This design was run with modified .lib files in place of the original ASAP7 PDK's. Gate delays, capacitances and power were changed (see the excerpt below), so these are not the results of the original ASAP7. The PDK's .lef, .gds and wire RC files are unchanged.

### config.mk
export PLATFORM = asap7
export DESIGN_NAME = tt_mux_ctrl
export DESIGN_NICKNAME = d
export VERILOG_FILES = /design/src/rtl/tt_mux_pkg.sv /design/src/rtl/tt_mux_ow_select.sv /design/src/rtl/tt_mux_ctrl.sv
export SDC_FILE = /design/constraint.sdc
export NUM_CORES = 1
export LEC_CHECK = 0
export ABC_CLOCK_PERIOD_IN_PS = 290
export BC_NLDM_LIB_FILES = /design/modified/asap7sc7p5t_AO_RVT_FF_nldm_211120.lib /design/modified/asap7sc7p5t_INVBUF_RVT_FF_nldm_220122.lib /design/modified/asap7sc7p5t_OA_RVT_FF_nldm_211120.lib /design/modified/asap7sc7p5t_SIMPLE_RVT_FF_nldm_211120.lib /design/modified/asap7sc7p5t_SEQ_RVT_FF_nldm_220123.lib
export BUFFER_PORTS_ARGS = -buffer_cell BUFx2_ASAP7_75t_R
export CORE_AREA = 0.5 0.5 15.8 16
export CORNER = BC
export DETAILED_ROUTE_END_ITERATION = 6
export DIE_AREA = 0 0 16.3 16.5
export PLACE_DENSITY_LB_ADDON = 0.08
export SYNTH_ARGS = -nofsm -noshare
export SYNTH_HDL_FRONTEND = slang
export SYNTH_HIERARCHICAL = 1
export SYNTH_MINIMUM_KEEP_SIZE = 0
export SYNTH_SLANG_ARGS = --single-unit
### constraint.sdc
# times in ps, capacitances in fF
create_clock -name clk -period 290 [get_ports clk]
set_input_delay 29 -clock clk [delete_from_list [all_inputs] [get_ports clk]]
set_output_delay 29 -clock clk [all_outputs]
set_load 5 [all_outputs]
### src/rtl/tt_mux_pkg.sv
// Shared constants, state enum and helpers for the muxperiment
// project-selection controller (tt_mux_ctrl and tt_mux_ow_select).
package tt_mux_pkg;

  localparam int IW_W       = 18;
  localparam int OW_W       = 24;
  localparam int IW_CLK     = 0;
  localparam int IW_RST_N   = 1;
  localparam int IW_UI_LSB  = 2;
  localparam int IW_UIO_LSB = 10;

  typedef enum logic [1:0] {
    ST_OFF    = 2'd0,
    ST_DRAIN  = 2'd1,
    ST_RESET  = 2'd2,
    ST_ACTIVE = 2'd3
  } state_e;

  function automatic int max_int(input int a, input int b);
    return (a > b) ? a : b;
  endfunction

endpackage

### src/rtl/tt_mux_ow_select.sv
// Output-side slice mux: picks project sel_i's 24-bit bus from ow_i,
// gated to zero when en_i is low.
// Ports: sel_i (index), en_i (gate), ow_i (flattened buses), ow_o (pads).
// Macro TT_MUX_CTRL_OUT_REG_EN adds clk/rst ports and an output register.
module tt_mux_ow_select
  import tt_mux_pkg::*;
#(
  parameter int NUM_PROJ = 16,
  parameter int ADDR_W   = 4
) (
`ifdef TT_MUX_CTRL_OUT_REG_EN
  input  logic                     clk,
  input  logic                     rst,
`endif
  input  logic [ADDR_W-1:0]        sel_i,
  input  logic                     en_i,
  input  logic [NUM_PROJ*OW_W-1:0] ow_i,
  output logic [OW_W-1:0]          ow_o
);

  logic [OW_W-1:0] ow_d;

  always_comb begin
    ow_d = '0;
    for (int k = 0; k < NUM_PROJ; k++) begin
      if (en_i && sel_i == ADDR_W'(k)) begin
        ow_d = ow_i[k*OW_W +: OW_W];
      end
    end
  end

`ifdef TT_MUX_CTRL_OUT_REG_EN
  logic [OW_W-1:0] ow_q;

  always_ff @(posedge clk or posedge rst) begin
    if (rst) begin
      ow_q <= '0;
    end else begin
      ow_q <= ow_d;
    end
  end

  assign ow_o = ow_q;
`else
  assign ow_o = ow_d;
`endif

endmodule

### src/rtl/tt_mux_ctrl.sv
// Project-selection controller: accepts select/off requests, sequences
// drain gap -> held project reset -> live, drives one-hot proj_ena,
// broadcasts pad inputs (rst_n gated) and returns the selected outputs.
// Ports: clk, rst (async high), sel_* handshake, pad_iw/proj_iw,
// proj_ena, proj_ow/pad_ow, active_addr, busy.
// Macro TT_MUX_CTRL_OUT_REG_EN registers pad_ow.
module tt_mux_ctrl
  import tt_mux_pkg::*;
#(
  parameter int NUM_PROJ   = 16,
  parameter int ADDR_W     = 4,
  parameter int GAP_CYCLES = 2,
  parameter int RST_CYCLES = 8
) (
  input  logic                     clk,
  input  logic                     rst,
  input  logic                     sel_valid,
  output logic                     sel_ready,
  input  logic [ADDR_W-1:0]        sel_addr,
  input  logic                     sel_off,
  output logic                     sel_err,
  input  logic [IW_W-1:0]          pad_iw,
  output logic [IW_W-1:0]          proj_iw,
  output logic [NUM_PROJ-1:0]      proj_ena,
  input  logic [NUM_PROJ*OW_W-1:0] proj_ow,
  output logic [OW_W-1:0]          pad_ow,
  output logic [ADDR_W-1:0]        active_addr,
  output logic                     busy
);

  localparam int CNT_MAX = max_int(GAP_CYCLES, RST_CYCLES);
  localparam int CNT_W   = (CNT_MAX > 1) ? $clog2(CNT_MAX) : 1;
  localparam logic [CNT_W-1:0] GAP_LD = CNT_W'(GAP_CYCLES - 1);
  localparam logic [CNT_W-1:0] RST_LD = CNT_W'(RST_CYCLES - 1);

  state_e            state_q, state_d;
  logic [CNT_W-1:0]  cnt_q, cnt_d;
  logic [ADDR_W-1:0] addr_q, addr_d;
  logic              off_q, off_d;
  logic              err_q, err_d;

  logic              accept;
  logic              live;
  logic              ena_on;
  logic [2**ADDR_W-1:0] ok_map;

  // Constant table of in-range addresses.
  for (genvar i = 0; i < 2**ADDR_W; i++) begin : g_ok
    assign ok_map[i] = (i < NUM_PROJ);
  end

  assign accept = sel_valid & sel_ready;

  always_ff @(posedge clk or posedge rst) begin
    if (rst) begin
      state_q <= ST_OFF;
      cnt_q   <= '0;
      addr_q  <= '0;
      off_q   <= 1'b0;
      err_q   <= 1'b0;
    end else begin
      state_q <= state_d;
      cnt_q   <= cnt_d;
      addr_q  <= addr_d;
      off_q   <= off_d;
      err_q   <= err_d;
    end
  end

  // off_q remembers whether the drain ends in OFF or in RESET.
  always_comb begin
    state_d = state_q;
    cnt_d   = cnt_q;
    addr_d  = addr_q;
    off_d   = off_q;
    err_d   = 1'b0;
    unique case (state_q)
      ST_OFF, ST_ACTIVE: begin
        if (accept) begin
          if (sel_off) begin
            state_d = ST_DRAIN;
            cnt_d   = GAP_LD;
            off_d   = 1'b1;
          end else if (!ok_map[sel_addr]) begin
            err_d = 1'b1;
          end else begin
            state_d = ST_DRAIN;
            cnt_d   = GAP_LD;
            off_d   = 1'b0;
            addr_d  = sel_addr;
          end
        end
      end
      ST_DRAIN: begin
        if (cnt_q == '0) begin
          if (off_q) begin
            state_d = ST_OFF;
            cnt_d   = '0;
          end else begin
            state_d = ST_RESET;
            cnt_d   = RST_LD;
          end
        end else begin
          cnt_d = cnt_q - 1'b1;
        end
      end
      ST_RESET: begin
        if (cnt_q == '0) begin
          state_d = ST_ACTIVE;
          cnt_d   = '0;
        end else begin
          cnt_d = cnt_q - 1'b1;
        end
      end
      default: state_d = ST_OFF;
    endcase
  end

  always_comb begin
    sel_ready = (state_q == ST_OFF) || (state_q == ST_ACTIVE);
    busy      = (state_q == ST_DRAIN) || (state_q == ST_RESET);
    live      = (state_q == ST_ACTIVE);
    ena_on    = (state_q == ST_RESET) || (state_q == ST_ACTIVE);
    for (int k = 0; k < NUM_PROJ; k++) begin
      proj_ena[k] = ena_on && (addr_q == ADDR_W'(k));
    end
  end

  // Project rst_n is held low until the project is live.
  assign proj_iw = {pad_iw[IW_W-1:IW_RST_N+1],
                    pad_iw[IW_RST_N] & live,
                    pad_iw[IW_CLK]};

  assign sel_err     = err_q;
  assign active_addr = addr_q;

  tt_mux_ow_select #(
    .NUM_PROJ (NUM_PROJ),
    .ADDR_W   (ADDR_W)
  ) u_ow_select (
`ifdef TT_MUX_CTRL_OUT_REG_EN
    .clk   (clk),
    .rst   (rst),
`endif
    .sel_i (addr_q),
    .en_i  (live),
    .ow_i  (proj_ow),
    .ow_o  (pad_ow)
  );

endmodule

### asap7_excerpts/config.mk
# From asap7/config.mk (excerpt)
# The design's config.mk overrides what is set with ?=.
export DONT_USE_CELLS          = *x1p*_ASAP7* *xp*_ASAP7*
export DONT_USE_CELLS          += SDF* ICG*
export MIN_ROUTING_LAYER       ?= M2
export MIN_CLK_ROUTING_LAYER   ?= M4
export MAX_ROUTING_LAYER       ?= M7
### asap7_excerpts/tech.lef
# From asap7/lef/asap7_tech_1x_201209.lef (excerpt)
LAYER M2
  TYPE ROUTING ;
  DIRECTION HORIZONTAL ;
  WIDTH 0.018 ;
  PITCH 0.045 0.036 ;
END M2
LAYER M3
  TYPE ROUTING ;
  DIRECTION VERTICAL ;
  PITCH 0.036 ;
  WIDTH 0.018 ;
END M3
LAYER M4
  TYPE ROUTING ;
  DIRECTION HORIZONTAL ;
  PITCH 0.048 ;
  WIDTH 0.024 ;
END M4
LAYER M5
  TYPE ROUTING ;
  DIRECTION VERTICAL ;
  PITCH 0.048 ;
  WIDTH 0.024 ;
END M5
LAYER M6
  TYPE ROUTING ;
  DIRECTION HORIZONTAL ;
  PITCH 0.064 ;
  WIDTH 0.032 ;
END M6
LAYER M7
  TYPE ROUTING ;
  DIRECTION VERTICAL ;
  PITCH 0.064 ;
  WIDTH 0.032 ;
  TYPE ROUTING ;
  DIRECTION VERTICAL ;
END M7
# From asap7/lef/asap7sc7p5t_28_R_1x_220121a.lef (excerpt)
SITE asap7sc7p5t
  CLASS CORE ;
  SIZE 0.054 BY 0.270 ;
END asap7sc7p5t
### asap7_excerpts/setRC.tcl
# From asap7/setRC.tcl (excerpt)
# kohm/um and fF/um, for estimates until the routed wires are extracted.
set_layer_rc -layer M2 -resistance 4.62311E-02 -capacitance 1.84542E-01
set_layer_rc -layer M3 -resistance 3.63251E-02 -capacitance 1.53955E-01
set_layer_rc -layer M4 -resistance 2.03083E-02 -capacitance 1.89434E-01
set_layer_rc -layer M5 -resistance 1.93005E-02 -capacitance 1.71593E-01
set_layer_rc -layer M6 -resistance 1.18619E-02 -capacitance 1.76146E-01
set_layer_rc -layer M7 -resistance 1.25311E-02 -capacitance 1.47030E-01
set_wire_rc -signal -resistance 3.23151E-02 -capacitance 1.73323E-01
set_wire_rc -clock -resistance 5.13971E-02 -capacitance 1.44549E-01
### asap7_excerpts/modified/cells.lib
/* modified .lib (not the original values) */
/* Excerpt of the modified library that the flow read. It holds, for a selection of cell families,
   the type with the most instances after synthesis of the first run. Some cells of the worst setup
   path after synthesis of the first run are included. Delay tables are given for some arcs of that
   path, cut to the rows and columns near its slews and loads. Of an arc's conditions, only those
   that set its delay on the path are kept. Further tables are examples, with their first few index
   points only. Units and nominal conditions, the same in each file, are given once. Other cells,
   attributes and tables are omitted. */
/* /design/modified/asap7sc7p5t_AO_RVT_FF_nldm_211120.lib (modified) */
library (asap7sc7p5t_AO_RVT_FF_nldm_211120) {
  delay_model : table_lookup;
  capacitive_load_unit (1,ff);
  leakage_power_unit : "1pW";
  time_unit : "1ps";
  voltage_unit : "1V";
  input_threshold_pct_fall : 50;
  input_threshold_pct_rise : 50;
  nom_voltage : 0.77;
  output_threshold_pct_fall : 50;
  output_threshold_pct_rise : 50;
  slew_lower_threshold_pct_fall : 10;
  slew_lower_threshold_pct_rise : 10;
  slew_upper_threshold_pct_fall : 90;
  slew_upper_threshold_pct_rise : 90;
  lu_table_template (delay_template_7x7_x1) {
    variable_1 : input_net_transition;
    variable_2 : total_output_net_capacitance;
  }
  power_lut_template (power_template_7x7_x1) {
    variable_1 : input_transition_time;
    variable_2 : total_output_net_capacitance;
  }
  cell (AO32x1_ASAP7_75t_R) {
    area : 0.11664;
    leakage_power () {
      value : 36.4722;
    }
    pin (Y) {
      direction : output;
      function : "(A1 * A2 * A3) + (B1 * B2)";
      timing () {
        related_pin : "B1";
        timing_sense : positive_unate;
        timing_type : combinational;
        when : "(A1 * A2 * !A3 * B2)";
        cell_fall (delay_template_7x7_x1) {
          index_1 ("10, 20, 40");
          index_2 ("0.72, 1.44");
          values ( \
            "23.0399, 25.65", \
            "26.3185, 28.9255", \
            "32.3166, 34.9212" \
          );
        }
      }
      internal_power () {
        related_pin : "B2";
        when : "(!A1 * !A2 * !A3 * B1)";
        rise_power (power_template_7x7_x1) {
          index_1 ("5, 10, 20");
          index_2 ("0.72, 1.44");
          values ( \
            "0.106704, 0.110586", \
            "0.103668, 0.107278", \
            "0.100698, 0.102014" \
          );
        }
      }
    }
    pin (A1) {
      direction : input;
      capacitance : 0.550374;
    }
    pin (A2) {
      direction : input;
      capacitance : 0.46504;
    }
    pin (A3) {
      direction : input;
      capacitance : 0.512274;
    }
    pin (B1) {
      direction : input;
      capacitance : 0.48105;
    }
    pin (B2) {
      direction : input;
      capacitance : 0.438658;
    }
  }
}
/* /design/modified/asap7sc7p5t_INVBUF_RVT_FF_nldm_220122.lib (modified) */
library (asap7sc7p5t_INVBUF_RVT_FF_nldm_211120) {
  lu_table_template (delay_template_7x7_x1) {
    variable_1 : input_net_transition;
    variable_2 : total_output_net_capacitance;
  }
  power_lut_template (power_template_7x7_x1) {
    variable_1 : input_transition_time;
    variable_2 : total_output_net_capacitance;
  }
  cell (BUFx2_ASAP7_75t_R) {
    area : 0.0729;
    leakage_power () {
      value : 53.9267;
    }
    pin (Y) {
      direction : output;
      function : "A";
      internal_power () {
        related_pin : "A";
        rise_power (power_template_7x7_x1) {
          index_1 ("5, 10");
          index_2 ("1.44, 2.88");
          values ( \
            "0.259103, 0.270927", \
            "0.251347, 0.261643" \
          );
        }
      }
    }
    pin (A) {
      direction : input;
      capacitance : 0.703991;
    }
  }
  cell (BUFx3_ASAP7_75t_R) {
    area : 0.08748;
    pin (Y) {
      direction : output;
      function : "A";
      timing () {
        related_pin : "A";
        timing_sense : positive_unate;
        timing_type : combinational;
        cell_fall (delay_template_7x7_x1) {
          index_1 ("5, 10, 20");
          index_2 ("2.88, 5.76");
          values ( \
            "12.545, 15.0169", \
            "14.0147, 16.4805", \
            "16.818, 19.2884" \
          );
        }
      }
    }
    pin (A) {
      direction : input;
      capacitance : 0.846086;
    }
  }
  cell (INVx1_ASAP7_75t_R) {
    area : 0.04374;
    leakage_power () {
      value : 20.8744;
    }
    pin (Y) {
      direction : output;
      function : "!A";
      timing () {
        related_pin : "A";
        timing_sense : negative_unate;
        timing_type : combinational;
        cell_rise (delay_template_7x7_x1) {
          index_1 ("5, 10, 20, 40");
          index_2 ("5.76, 11.52, 23.04");
          values ( \
            "11.8392, 21.511, 40.8383", \
            "12.9202, 22.5725, 41.844", \
            "15.1539, 24.7755, 44.002", \
            "19.5895, 29.3636, 48.6671" \
          );
        }
      }
    }
    pin (A) {
      direction : input;
      capacitance : 0.779436;
    }
  }
}
/* /design/modified/asap7sc7p5t_OA_RVT_FF_nldm_211120.lib (modified) */
library (asap7sc7p5t_OA_RVT_FF_nldm_211120) {
  lu_table_template (delay_template_7x7_x1) {
    variable_1 : input_net_transition;
    variable_2 : total_output_net_capacitance;
  }
  cell (OA211x2_ASAP7_75t_R) {
    area : 0.11664;
    pin (Y) {
      direction : output;
      function : "(A1 * B * C) + (A2 * B * C)";
      timing () {
        related_pin : "B";
        timing_sense : positive_unate;
        timing_type : combinational;
        when : "(A1 * A2 * C)";
        cell_fall (delay_template_7x7_x1) {
          index_1 ("5, 10, 20");
          index_2 ("1.44, 2.88");
          values ( \
            "16.8768, 18.7769", \
            "17.922, 19.8199", \
            "19.9863, 21.8869" \
          );
        }
      }
    }
    pin (A1) {
      direction : input;
      capacitance : 0.622341;
    }
    pin (A2) {
      direction : input;
      capacitance : 0.655982;
    }
    pin (B) {
      direction : input;
      capacitance : 0.50257;
    }
    pin (C) {
      direction : input;
      capacitance : 0.51435;
    }
  }
  cell (OA21x2_ASAP7_75t_R) {
    area : 0.10206;
    leakage_power () {
      value : 42.6215;
    }
    pin (Y) {
      direction : output;
      function : "(A1 * B) + (A2 * B)";
    }
    pin (A1) {
      direction : input;
      capacitance : 0.711111;
    }
    pin (A2) {
      direction : input;
      capacitance : 0.745763;
    }
    pin (B) {
      direction : input;
      capacitance : 0.731769;
    }
  }
}
/* /design/modified/asap7sc7p5t_SIMPLE_RVT_FF_nldm_211120.lib (modified) */
library (asap7sc7p5t_SIMPLE_RVT_FF_nldm_250407) {
  lu_table_template (delay_template_7x7) {
    variable_1 : input_net_transition;
    variable_2 : total_output_net_capacitance;
  }
  cell (AND3x1_ASAP7_75t_R) {
    area : 0.08748;
    cell_leakage_power : 25.7929;
    leakage_power () {
      value : 25.7929;
    }
    pin (Y) {
      direction : output;
      function : "(A * B * C)";
    }
    pin (A) {
      direction : input;
      capacitance : 0.653322;
    }
    pin (B) {
      direction : input;
      capacitance : 0.612447;
    }
    pin (C) {
      direction : input;
      capacitance : 0.645417;
    }
  }
  cell (AND5x1_ASAP7_75t_R) {
    area : 0.11664;
    pin (Y) {
      direction : output;
      function : "(A * B * C * D * E)";
      timing () {
        related_pin : "C";
        timing_sense : positive_unate;
        timing_type : combinational;
        cell_fall (delay_template_7x7) {
          index_1 ("10, 20, 40, 80");
          index_2 ("5.76, 11.52, 23.04");
          values ( \
            "27.3005, 39.893, 64.9682", \
            "30.4076, 43.0128, 68.079", \
            "35.4044, 48.0193, 73.092", \
            "42.3259, 54.9897, 80.0719" \
          );
        }
      }
    }
    pin (A) {
      direction : input;
      capacitance : 0.565781;
    }
    pin (B) {
      direction : input;
      capacitance : 0.521039;
    }
    pin (C) {
      direction : input;
      capacitance : 0.519626;
    }
    pin (D) {
      direction : input;
      capacitance : 0.519304;
    }
    pin (E) {
      direction : input;
      capacitance : 0.560405;
    }
  }
  cell (NAND2x1_ASAP7_75t_R) {
    area : 0.08748;
    cell_leakage_power : 24.8278;
    leakage_power () {
      value : 24.8278;
    }
    pin (Y) {
      direction : output;
      function : "(!A) + (!B)";
      timing () {
        related_pin : "A";
        timing_sense : negative_unate;
        timing_type : combinational;
        cell_rise (delay_template_7x7) {
          index_1 ("5, 10, 20");
          index_2 ("0.72, 1.44, 2.88");
          values ( \
            "8.68553, 10.9281, 15.2872", \
            "10.5213, 12.7772, 17.166", \
            "13.7696, 16.4538, 21.0157" \
          );
        }
      }
    }
    pin (A) {
      direction : input;
      capacitance : 1.01424;
    }
    pin (B) {
      direction : input;
      capacitance : 1.01572;
    }
  }
  cell (NOR2x1_ASAP7_75t_R) {
    area : 0.08748;
    cell_leakage_power : 17.4317;
    leakage_power () {
      value : 17.4317;
    }
    pin (Y) {
      direction : output;
      function : "(!A * !B)";
      timing () {
        related_pin : "A";
        timing_sense : negative_unate;
        timing_type : combinational;
        cell_rise (delay_template_7x7) {
          index_1 ("5, 10");
          index_2 ("0.72, 1.44, 2.88");
          values ( \
            "7.82545, 10.0042, 14.2655", \
            "9.23107, 11.4793, 15.762" \
          );
        }
      }
    }
    pin (A) {
      direction : input;
      capacitance : 1.15481;
    }
    pin (B) {
      direction : input;
      capacitance : 1.17044;
    }
  }
  cell (OR3x1_ASAP7_75t_R) {
    area : 0.08748;
    cell_leakage_power : 28.3946;
    leakage_power () {
      value : 28.3946;
    }
    pin (Y) {
      direction : output;
      function : "(A) + (B) + (C)";
      timing () {
        related_pin : "C";
        timing_sense : positive_unate;
        timing_type : combinational;
        cell_fall (delay_template_7x7) {
          index_1 ("5, 10");
          index_2 ("1.44, 2.88, 5.76, 11.52");
          values ( \
            "18.9679, 22.5883, 28.8623, 40.483", \
            "19.7188, 23.3383, 29.6168, 41.2408" \
          );
        }
      }
    }
    pin (A) {
      direction : input;
      capacitance : 0.660232;
    }
    pin (B) {
      direction : input;
      capacitance : 0.619319;
    }
    pin (C) {
      direction : input;
      capacitance : 0.652731;
    }
  }
  cell (TIEHIx1_ASAP7_75t_R) {
    area : 0.04374;
    cell_leakage_power : 0.294048;
    leakage_power () {
      value : 0.294048;
    }
    pin (H) {
      direction : output;
      function : "1";
    }
  }
  cell (XNOR2x2_ASAP7_75t_R) {
    area : 0.16038;
    cell_leakage_power : 89.5317;
    leakage_power () {
      value : 89.5317;
    }
    pin (Y) {
      direction : output;
      function : "(A * B) + (!A * !B)";
      timing () {
        related_pin : "A";
        timing_sense : non_unate;
        timing_type : combinational;
        cell_rise (delay_template_7x7) {
          index_1 ("5, 10, 20");
          index_2 ("1.44, 2.88, 5.76");
          values ( \
            "14.5147, 16.1019, 18.9514", \
            "15.3235, 16.9144, 19.7611", \
            "16.739, 18.328, 21.182" \
          );
        }
      }
    }
    pin (A) {
      direction : input;
      capacitance : 1.08224;
    }
    pin (B) {
      direction : input;
      capacitance : 1.01434;
    }
  }
}
/* /design/modified/asap7sc7p5t_SEQ_RVT_FF_nldm_220123.lib (modified) */
library (asap7sc7p5t_SEQ_RVT_FF_nldm_220123) {
  lu_table_template (delay_template_7x7) {
    variable_1 : input_net_transition;
    variable_2 : total_output_net_capacitance;
  }
  power_lut_template (passive_power_template_7x1) {
    variable_1 : input_transition_time;
  }
  cell (DFFASRHQNx1_ASAP7_75t_R) {
    area : 0.37908;
    leakage_power () {
      value : 76.2684;
    }
    pin (QN) {
      direction : output;
      function : "IQN";
      timing () {
        related_pin : "CLK";
        timing_sense : non_unate;
        timing_type : rising_edge;
        cell_fall (delay_template_7x7) {
          index_1 ("5, 10");
          index_2 ("0.72, 1.44");
          values ( \
            "24.47, 27.0953", \
            "25.4966, 28.1252" \
          );
        }
      }
    }
    pin (CLK) {
      direction : input;
      capacitance : 0.533341;
      internal_power () {
        when : "(!D * !RESETN * !SETN * !QN)";
        rise_power (passive_power_template_7x1) {
          index_1 ("5, 10, 20");
          values ( \
            "0.26091, 0.257135, 0.253478" \
          );
        }
      }
    }
    pin (D) {
      direction : input;
      capacitance : 0.660835;
    }
    pin (RESETN) {
      direction : input;
      capacitance : 0.851084;
    }
    pin (SETN) {
      direction : input;
      capacitance : 1.23433;
    }
    ff (IQN,IQNN) {
      clear : "!SETN";
      clocked_on : "CLK";
      next_state : "!D";
      preset : "!RESETN";
    }
  }
}
Results with the modified .lib:
# [After elaboration in Yosys (flattened, before gate mapping)]
# Memory sizes are Yosys's and may differ from the RTL's.
# Cells that the tools add are included.
[totals] n_memories=1 in_bits=410 register_bits=11 output_inout_bits=65 mem_bits_ro=16 elab_cells=114
[op_classes] n_reduce_logical=44 muxes=37 n_bitwise=3 n_lt_le_gt_ge=1 addsub=1 n_eq_ne=22
[memory_table] name="(no name shown)" depth=16 width=1 read_ports=1 rd_clocked_by_memory_dff=0 write_ports=0 line_no="tt_mux_ctrl.sv:84" text="end else if (!ok_map[sel_addr]) begin"
[ops] cell="24-bit 2-to-1 mux" count=16
[ops] cell="4-bit == test, second input constant" count=8
[ops] cell="1-bit logical AND" count=32
[ops] cell="3-bit 2-to-1 mux" count=6
[ops] cell="4-bit by 3-bit == test with 1-bit output, second input constant" count=4
[ops] cell="2-bit 2-to-1 mux" count=6
[ops] cell="3-bit case mux with 3 select lines" count=1
[ops] cell="4-bit by 2-bit == test with 1-bit output, second input constant" count=2
[ops] cell="4-bit AND reduction" count=2
[ops] cell="1-bit 2-to-1 mux" count=7
[ops] cell="2-bit inequality test, second input constant" count=3
[ops] cell="2-bit case mux with 3 select lines" count=1
[ops] cell="4-bit by 5-bit < comparator with 1-bit output, second input constant" count=1
[ops] cell="2-bit == test, second input constant" count=2
[ops] cell="4-bit by 1-bit == test with 1-bit output, second input constant" count=1
[ops] cell="4-bit logical NOT" count=1
[ops] cell="3-bit logical NOT" count=1
[ops] cell="1-bit logical OR" count=3
[ops] cell="3-bit inequality test, second input constant" count=1
[ops] cell="3-bit AND reduction" count=1
[ops] cell="3-bit by 1-bit subtractor with 3-bit output, second input constant" count=1
[ops] cell="1-bit AND" count=2
[ops] cell="2-bit by 1-bit == test with 1-bit output, second input constant" count=1
[ops] cell="2-bit logical NOT" count=1
[ops] cell="other kinds (4)" count=4

# [Depth between registers and ports, before layout]
# Gate-level depths: netlist of the first run.
[depth] word_depth=18 ltp_mapped=12 depth_no_buf=8

# [Modules after synthesis]
# Netlist of the first run, hierarchy kept.
[by_module_without_submodules] mod="tt_mux_ow_select" instances=1 seq_area_each_um2=0.000 cells_per_inst=389 area_per_inst_um2=42.209
[by_module_without_submodules] mod="tt_mux_ctrl" instances=1 seq_area_each_um2=3.791 cells_per_inst=103 area_per_inst_um2=11.956

# [Worst setup path before layout of the first run]
# Ideal clock, no wire load.
[synth_path] path_type="register -> output" startpoint="register addr_q[0], in the netlist active_addr[0]" endpoint="output port pad_ow[19]" t_arrival_ps=237.5 path_slack_ps=23.5 path_stages_with_launch=11 t_required_ps=261.0 n_path_buf=2 cell_sequence="DFFASRHQNx1 > BUFx2 > INVx1 > INVx1 > AND5x1 > BUFx3 > AO32x1 > AO221x1 > OR4x1 > OA211x2 > OR3x1"
[synth_via] elab_chain_cells=18 elab_cells_between_ends=48 classes_between="eq/ne: 15; mux: 16; reduce/logical: 17"
[synth_lines] item="start, declared" line_no="tt_mux_ctrl.sv:38" text="logic [ADDR_W-1:0] addr_q, addr_d;"
[synth_lines] item="start signal, assigned" line_no="tt_mux_ctrl.sv:64" text="addr_q <= addr_d;"
[synth_lines] item="4-bit logical NOT" line_no="tt_mux_ow_select.sv:26" text="if (en_i && sel_i == ADDR_W'(k)) begin"
[synth_lines] item="1-bit logical AND" line_no="tt_mux_ow_select.sv:26"
[synth_lines] item="24-bit 2-to-1 mux (15 in a row)" line_no="tt_mux_ow_select.sv:26"
[synth_lines] item="24-bit 2-to-1 mux *" line_no="tt_mux_ow_select.sv:26"
[synth_lines] item="end, declared" line_no="tt_mux_ctrl.sv:26" text="output logic [OW_W-1:0] pad_ow,"
# Mark *: on every way between the ends. The rest lies on a longest branch, timed or not.

# [Worst setup path in the final report of the first run]
[layout_path] startpoint="register state_q[0]" endpoint="output port pad_ow[19]"
[layout_via] elab_chain_cells=18 elab_cells_between_ends=33 classes_between="eq/ne: 1; mux: 16; reduce/logical: 16"
[layout_lines] item="start, declared" line_no="tt_mux_ctrl.sv:36" text="state_e state_q, state_d;"
[layout_lines] item="start signal, assigned" line_no="tt_mux_ctrl.sv:62" text="state_q <= state_d;"
[layout_lines] item="2-bit == test *" line_no="tt_mux_ctrl.sv:122" text="live = (state_q == ST_ACTIVE);"
[layout_lines] item="via live" line_no="tt_mux_ctrl.sv:43" text="logic live;"
[layout_lines] item="1-bit logical AND" line_no="tt_mux_ow_select.sv:26"
[layout_lines] item="24-bit 2-to-1 mux (15 in a row)" line_no="tt_mux_ow_select.sv:26"
[layout_lines] item="24-bit 2-to-1 mux *" line_no="tt_mux_ow_select.sv:26"
# Mark *: on every way through the listed nets, which the timed path passes. The rest lies on a longest branch.

# [The excerpt's cells in the synthesized netlist of the first run]
[synth_cell_usage] lib_cell="AO32x1" count=102 area_um2=11.897
[synth_cell_usage] lib_cell="BUFx2" count=51 area_um2=3.718
[synth_cell_usage] lib_cell="OA21x2" count=32 area_um2=3.266
[synth_cell_usage] lib_cell="OR3x1" count=24 area_um2=2.100
[synth_cell_usage] lib_cell="INVx1" count=17 area_um2=0.744
[synth_cell_usage] lib_cell="NAND2x1" count=15 area_um2=1.312
[synth_cell_usage] lib_cell="AND3x1" count=14 area_um2=1.225
[synth_cell_usage] lib_cell="BUFx3" count=12 area_um2=1.050
[synth_cell_usage] lib_cell="DFFASRHQNx1" count=10 area_um2=3.791
[synth_cell_usage] lib_cell="AND5x1" count=9 area_um2=1.050
[synth_cell_usage] lib_cell="NOR2x1" count=9 area_um2=0.787
[synth_cell_usage] lib_cell="OA211x2" count=7 area_um2=0.816
[synth_cell_usage] lib_cell="XNOR2x2" count=1 area_um2=0.160
[synth_cell_usage] lib_cell="TIEHIx1" count=1 area_um2=0.044
[synth_cell_usage] lib_cell="other types (26)" count=188 area_um2=22.205
[synth_cell_usage] lib_cell="all cells" count=492 area_um2=54.165

# [Worst setup path after synthesis of the first run, arc by arc]
# Ideal clock, no wire load.
[synth_launch] path_type="register -> output" launch_clk_at_ps=0.0
[synth_arcs] lib_cell="DFFASRHQNx1" arc="CLK -> QN" edges="rise -> fall" in_slew_ps=0.0 fanout=1 load_cap_fF=0.70 cell_delay_ps=23.4
[synth_arcs] lib_cell="BUFx2" arc="A -> Y" edges="fall -> fall" in_slew_ps=9.6 fanout=9 load_cap_fF=5.91 cell_delay_ps=19.2
[synth_arcs] lib_cell="INVx1" arc="A -> Y" edges="fall -> rise" in_slew_ps=16.1 fanout=11 load_cap_fF=11.78 cell_delay_ps=24.3
[synth_arcs] lib_cell="INVx1" arc="A -> Y" edges="rise -> fall" in_slew_ps=45.7 fanout=8 load_cap_fF=4.75 cell_delay_ps=16.2
[synth_arcs] lib_cell="AND5x1" arc="C -> Y" edges="fall -> fall" in_slew_ps=20.7 fanout=6 load_cap_fF=3.47 cell_delay_ps=25.6
[synth_arcs] lib_cell="BUFx3" arc="A -> Y" edges="fall -> fall" in_slew_ps=18.9 fanout=10 load_cap_fF=5.07 cell_delay_ps=18.4
[synth_arcs] lib_cell="AO32x1" arc="B1 -> Y" edges="fall -> fall" in_slew_ps=10.8 fanout=1 load_cap_fF=0.53 cell_delay_ps=22.6
[synth_arcs] lib_cell="AO221x1" arc="C -> Y" edges="fall -> fall" in_slew_ps=8.4 fanout=1 load_cap_fF=0.64 cell_delay_ps=22.7
[synth_arcs] lib_cell="OR4x1" arc="D -> Y" edges="fall -> fall" in_slew_ps=8.9 fanout=1 load_cap_fF=0.49 cell_delay_ps=21.4
[synth_arcs] lib_cell="OA211x2" arc="B -> Y" edges="fall -> fall" in_slew_ps=7.4 fanout=1 load_cap_fF=0.65 cell_delay_ps=16.3
[synth_arcs] lib_cell="OR3x1" arc="C -> Y" edges="fall -> fall" in_slew_ps=6.1 fanout=1 load_cap_fF=5.00 cell_delay_ps=27.4
[synth_path_end] t_arrival_ps=237.5 t_required_ps=261.0 path_slack_ps=23.5

Results with the modified .lib:
==> results of run 1 <==
flip-flops by register name, summed over array words and instances, names as in the netlist:
signal,cells
active_addr,4
cnt_q,3
state_q,2
off_q,1
logic make-up after synthesis:
logic type      count (synthesis)
simple gates                  138
xor+xnor                        1
flops                          10
compound gates                249
other cells                     2
buf+inv                        92
power groups by stage:
stage	clock (mW)	combinational [mW]	sequential, mW
after floorplan	0	0.796	0.105
after global placement	0	1.10	0.0992
after detailed placement	0	1.10	0.100
after CTS	0.0663	1.14	0.104
after global routing	0.0678	1.25	0.107
final	0.0660	1.22	0.105
routing by layer:
layer	GRT usage, %	vias up
M1	-	2999
M2	30.2	4343
M3	26.2	919
M4	7.14	295
M5	6.97	26
M6	0.577	2
M7	0	-
final timing paths:
path / from / end / slack [ps] / depth (start not counted)
worst max-delay path: state_q[0] / pad_ow[19] / -10 / 10
worst min-delay path: rst / active_addr[2] / 9 / 2
worst max register to register: state_q[1] / active_addr[1] / 159 / 4
worst min register to register: off_q / off_q / 32 / 1
max in group asynchronous: rst / cnt_q[1] / 274 / 2
min in group clk: sel_addr[0] / active_addr[0] / 22 / 3
cell type report:
type | instances | area (sq um) | share of cell area (%)
Inverter | 20 | 1.06 | 1.15
Multi-Input combinational cell | 394 | 45.0 | 48.8
Sequential cell | 10 | 3.79 | 4.11
Clock buffer | 4 | 0.481 | 0.521
Tie cell | 11 | 0.481 | 0.521
Timing Repair Buffer | 498 | 38.1 | 41.3
Tap cell | 114 | 3.32 | 3.60
worst max-delay path, delay by kind of cell (launching register included):
kind	cells	cell delay, ps
simple gates	4	89
compound gates	3	65
buf+inv	3	43
flops	1	33
synthesized netlist by cell type, types with 4 or more instances:
cell,count
OR2x2,20
NOR2x1,9
NAND2x1,15
BUFx2,51
OA211x2,7
OA22x2,8
BUFx6f,8
AO222x2,11
DFFASRHQNx1,10
AND3x1,14
BUFx3,12
OR4x2,5
OR4x1,16
OA21x2,32
OR3x1,24
INVx1,17
AND2x2,13
AND4x2,4
AO221x1,44
AO32x1,102
AND5x1,9
AO21x1,36
stage by stage:
step                      utilization (%)  instances  hold WS [ps]  setup TNS [ps]
after floorplan                         -        501          30.4               0
after global placement               37.3       1019          32.4               0
after detailed placement             37.3       1019          32.1               0
after CTS                            38.2       1031          9.69           -77.8
after global routing                 39.4       1051          9.61            -175
final                                39.4       1051          9.12           -64.7
timing repair:
action,in CTS,in global routing
pin swaps,6,20
resized for setup,25,33
gates cloned,1,7
setup endpoints to repair,24,22
setup buffers,7,13
==> impl_metrics.tcl, run 1 <==
set metrics [dict create \
    avgRoutedWirePerCell_microns 3.37 \
    place_ws_ps 3.47 \
    power_frac_seq_pct 7.5 \
    viasPerCell 8.17 \
    postLayoutCellArea_sq_um 92.3 \
    compound_cell_area_share_of_the_yosys_netlist_pct 55.2 \
    proportion_of_total_power_due_to_net_switching_pct 52.0 \
    number_of_remaining_drc_errors 0 \
    yosysTopAreaCell "AO32x1" \
    endpoint_required_time_on_the_critical_path_ps 261 \
    setup_violations 17 \
    logic_pwr_share_pct 87.7 \
    final_max_slew_viol_count 0 \
    die_area_sq_um 269 \
    vias 8584 \
    tritoncts.num_buffers 3 \
    clk_pin_slew_worst_paths_ps 11 \
    cts_hold_buffers 0 \
    clock-root-buffer "BUFx4" \
    final_min_period_over_clock_period_pct 103 \
    critical_path.max_stage_delay_ps 33 \
    max-slew-margin-rel_pct 75.2 \
    internal-power_mw 0.667 \
    ys.flop_type "DFFASRHQNx1" \
    synth_comb_area_leader "compound AO/OA/AOI/OAI gates" \
    placement_rows 57 \
    power.density_cell_area_nw_per_um2 15000 \
    die_height_microns 16.5 \
    fillcell_total 1333 \
    max_cap_viol_count 0 \
    synth_top_area_share_pct 22.0 \
    synth_sequential_area_ratio_pct 7.00 \
    final_critical_path_setup_slack_ps -9.89 \
    die-width_microns 16.3 \
    timing_hold_violations_final 0 \
    routed_wl_microns 3540 \
    post_synth_main_area_contributors "AO32x1 (22%), AO221x1 (12%), DFFASRHQNx1 (7.0%), BUFx2 (6.9%), OA21x2 (6.0%)" \
    remaining_overflow_grt 0 \
    rsz0062_at_grt "yes" \
    firstDrtPassIters 4 \
    synthDistinctLibCells 40 \
    synth-adder-area-share_pct 0 \
    grt_pass1_wl_microns 4680 \
    mappedNetlistArea_sq_um 54.2 \
    placedInstanceArea_sq_um 87.3 \
    drt_iter0_markers 204 \
    routabilityCongestion 0.604 \
    leakagePower_nw 34.3 \
    number_of_port_buffers 439 \
    num_antenna_cells 0 \
    cts_htree_levels 1 \
    finalClockSkew_ps 1.00 \
    place.detailed.hpwl_microns 2800 \
    total_length_of_routed_m3_wires_microns 1500 \
    clk-insertion-delay-late_ps 33 \
    grt_pass1_vias 7931 \
    status "finished with violations" \
    m2_length_microns 1150 \
    startpoint_type "register" \
    report.power.total_mw 1.39 \
    clock-sinks 10 \
    net-switching-power_mw 0.721 \
    floorplan.io_pins 475 \
    area_delta_synth_final_pct 70.4 \
    clock_power_share_pct 4.8 \
    worst_setup_path_end_kind "primary output" \
    core-area_sq_um 234 \
    syn_avg_cell_area_sq_um 0.110 \
    largest_net_degree_at_the_start_of_global_routing 41 \
    start_util_pct 23.1 \
    synth-xor-area-share_pct 0.296 \
    drive_gt1_share_pct 68.0 \
    synth.ff_latch_count 10 \
    power.ir.vdd_worst_v 0.00590 \
    clock.fmax_mhz 3330 \
    timing.critical_path.cells "NOR2x2, AND3x4, BUFx6f, BUFx6f, AO32x1, AO221x1, OR4x1, OA211x2, OR3x1, BUFx3" \
    route.m4.wl_microns 545 \
    finalCriticalPeriod_ps 300 \
    layout.cells.most_common "BUFx2" \
    finalNetCount 1348 \
    ctsLongestPathBuffers 2 \
    syn_inst 492 \
    yosys.area_share.simple_pct 24.3 \
    path_max_fanout 15 \
    cp_data_arrival_time_ps 271 \
    grt_util_all_layers_pct 14.4 \
    worstSetupPathType "register to primary output" \
    mostFrequentLayoutCells "BUFx2 (422), AO32x1 (102), BUFx3 (62), AO221x1 (44), AO21x1 (36)" \
    timing_worst_slew_pin_value_ps 79.2 \
    critical_path.most_common_cell "BUFx6f" \
    async_flop_share_pct 100 \
    slowest_stage "DFFASRHQNx1" \
    synth-warning-count 33 \
    cts_tree "built" \
    detail-route-antenna-nets 0 \
    violated_checks "setup timing" \
    worst_min_path_class "input port to asynchronous set/reset pin" \
]
Note: power is estimated with default switching activity, not from simulation.
==> run 2: changes to the inputs <==
Settings changed: PLACE_DENSITY_LB_ADDON 0.08 to unset, SETUP_SLACK_MARGIN set to 5.0.
Results with the modified .lib:
==> impl_metrics.tcl, run 2 (synthesis results as in run 1) <==
set metrics [dict create \
    remaining_overflow_grt 0 \
    endpoint_required_time_on_the_critical_path_ps 261 \
    finalClockSkew_ps 1.00 \
    startpoint_type "register" \
    worstSetupStartpoint "state_q[0]" \
    worst_min_path_class "input port to asynchronous set/reset pin" \
    path_max_fanout 8 \
    leakagePower_nw 34.0 \
    mostFrequentLayoutCells "BUFx2 (431), AO32x1 (102), BUFx3 (47), AO221x1 (44), AO21x1 (36)" \
    rsz0062_at_grt "yes" \
    rr_startpoint "state_q[0]" \
    worst_setup_path_end_kind "primary output" \
    power.density_cell_area_nw_per_um2 14800 \
    r2r_slack_ps 150 \
    tritoncts.num_buffers 3 \
    cp_data_arrival_time_ps 263 \
    start_util_pct 23.1 \
    power.ir.vdd_worst_v 0.00548 \
    drt_iter0_markers 265 \
    avgRoutedWirePerCell_microns 3.67 \
    grt_pass1_vias 8158 \
    cts_htree_levels 1 \
    timing_hold_violations_final 0 \
    routed_wl_microns 3820 \
    clk_pin_slew_worst_paths_ps 10 \
    worstSetupPathType "register to primary output" \
    setup_violations 5 \
    die_area_sq_um 269 \
    largest_register_ff_count 4 \
    total_length_of_routed_m3_wires_microns 1530 \
    max-slew-margin-rel_pct 76.4 \
    layout.cells.most_common "BUFx2" \
    grt_util_all_layers_pct 16.2 \
    die-width_microns 16.3 \
    final_max_slew_viol_count 0 \
    m2_length_microns 1110 \
    num_antenna_cells 0 \
    placedInstanceArea_sq_um 87.2 \
    timing_worst_slew_pin_value_ps 75.6 \
    finalCriticalPeriod_ps 292 \
    cts_hold_buffers 0 \
    placement_rows 57 \
    detail-route-antenna-nets 0 \
    routabilityCongestion 0.653 \
    clock-root-buffer "BUFx4" \
    violated_checks "setup timing" \
    clock-sinks 10 \
    number_of_remaining_drc_errors 0 \
    drive_gt1_share_pct 68.1 \
    place.detailed.hpwl_microns 3200 \
    vias 8843 \
    floorplan.io_pins 475 \
    route.m4.wl_microns 836 \
    number_of_port_buffers 439 \
    ctsLongestPathBuffers 2 \
    clock.fmax_mhz 3430 \
    status "finished with violations" \
    cts_tree "built" \
    core-area_sq_um 234 \
    postLayoutCellArea_sq_um 91.5 \
    report.power.total_mw 1.36 \
    clk-insertion-delay-late_ps 32 \
    grt_pass1_wl_microns 5120 \
    area_delta_synth_final_pct 68.9 \
    die_height_microns 16.5 \
    finalNetCount 1339 \
    final_min_period_over_clock_period_pct 101 \
    max_cap_viol_count 0 \
    largest_net_degree_at_the_start_of_global_routing 25 \
    firstDrtPassIters 4 \
    final_critical_path_setup_slack_ps -1.56 \
    viasPerCell 8.49 \
]
==> run 2: cell count changes in the layout (fill, tap and decap cells not counted), sizes merged <==
cell | previous run | this run
AND4 | 9 | 7
AND5 | 10 | 9
BUF | 502 | 496
NAND2 | 16 | 15
==> run 2: repair_timing <==
action                                  CTS  global route
cloned                                    3             0
gates resized for setup                  40            10
setup buffers                            15             2
pin swaps                                26            12
endpoints found under the setup margin   24            23
==> run 2: critical path: stages (launching register included) <==
cell         delay [ps]
DFFASRHQNx1          32
NOR2x2               20
AND3x4               26
BUFx12f              13
AND2x4               16
AO32x1               25
OR4x1                23
AO21x1               16
AO221x1              21
AO21x1               17
BUFx3                16
==> run 2: layout make-up <==
cell class | count | area, sq um
clock buffer | 3 | 0.306
inverter | 20 | 1.06
sequential | 10 | 3.79
tap | 114 | 3.32
fill | 1316 | 143
timing repair buffer | 493 | 37.9
tie | 11 | 0.481
multi-input combinational | 390 | 44.6
==> run 2: per-layer routing <==
| layer | track usage [%] | part of all wire, % | vias to the layer above |
|---|---|---|---|
| M1 | - | - | 2969 |
| M2 | 31.4 | 29 | 4439 |
| M3 | 28.1 | 40 | 1124 |
| M4 | 13.0 | 22 | 279 |
| M5 | 6.74 | 7.6 | 22 |
| M6 | 1.97 | 1.2 | 10 |
| M7 | 0 | 0 | - |
==> run 2: power by group <==
| group | internal, mW | total (mW) | switching [mW] |
|---|---|---|---|
| Sequential | 0.0715 | 0.104 | 0.0321 |
| Combinational | 0.544 | 1.21 | 0.662 |
| Clock | 0.0284 | 0.0465 | 0.0181 |
| Total | 0.644 | 1.36 | 0.712 |
==> run 2: stage by stage <==
| stage | setup TNS, ps | hold WS (ps) | util (%) | cells | setup WS [ps] |
|---|---|---|---|---|---|
| after CTS | 0 | 9.83 | 38.8 | 1039 | 1.02 |
| after global routing | -46.3 | 9.93 | 39.0 | 1041 | -6.32 |
| after global placement | 0 | 32.8 | 37.2 | 1018 | 17.2 |
| after detailed placement | 0 | 33.6 | 37.2 | 1018 | 15.6 |
| after floorplan | 0 | 30.4 | - | 501 | 23.5 |
| final | -3.75 | 9.29 | 39.0 | 1041 | -1.56 |
==> run 2: final timing paths <==
path / end / cells after the start
max in group asynchronous: cnt_q[1] / 2
max: pad_ow[0] / 10
max reg2reg: active_addr[3] / 5
min: cnt_q[0] / 2
min in group clk: active_addr[1] / 3
min reg2reg: off_q / 1
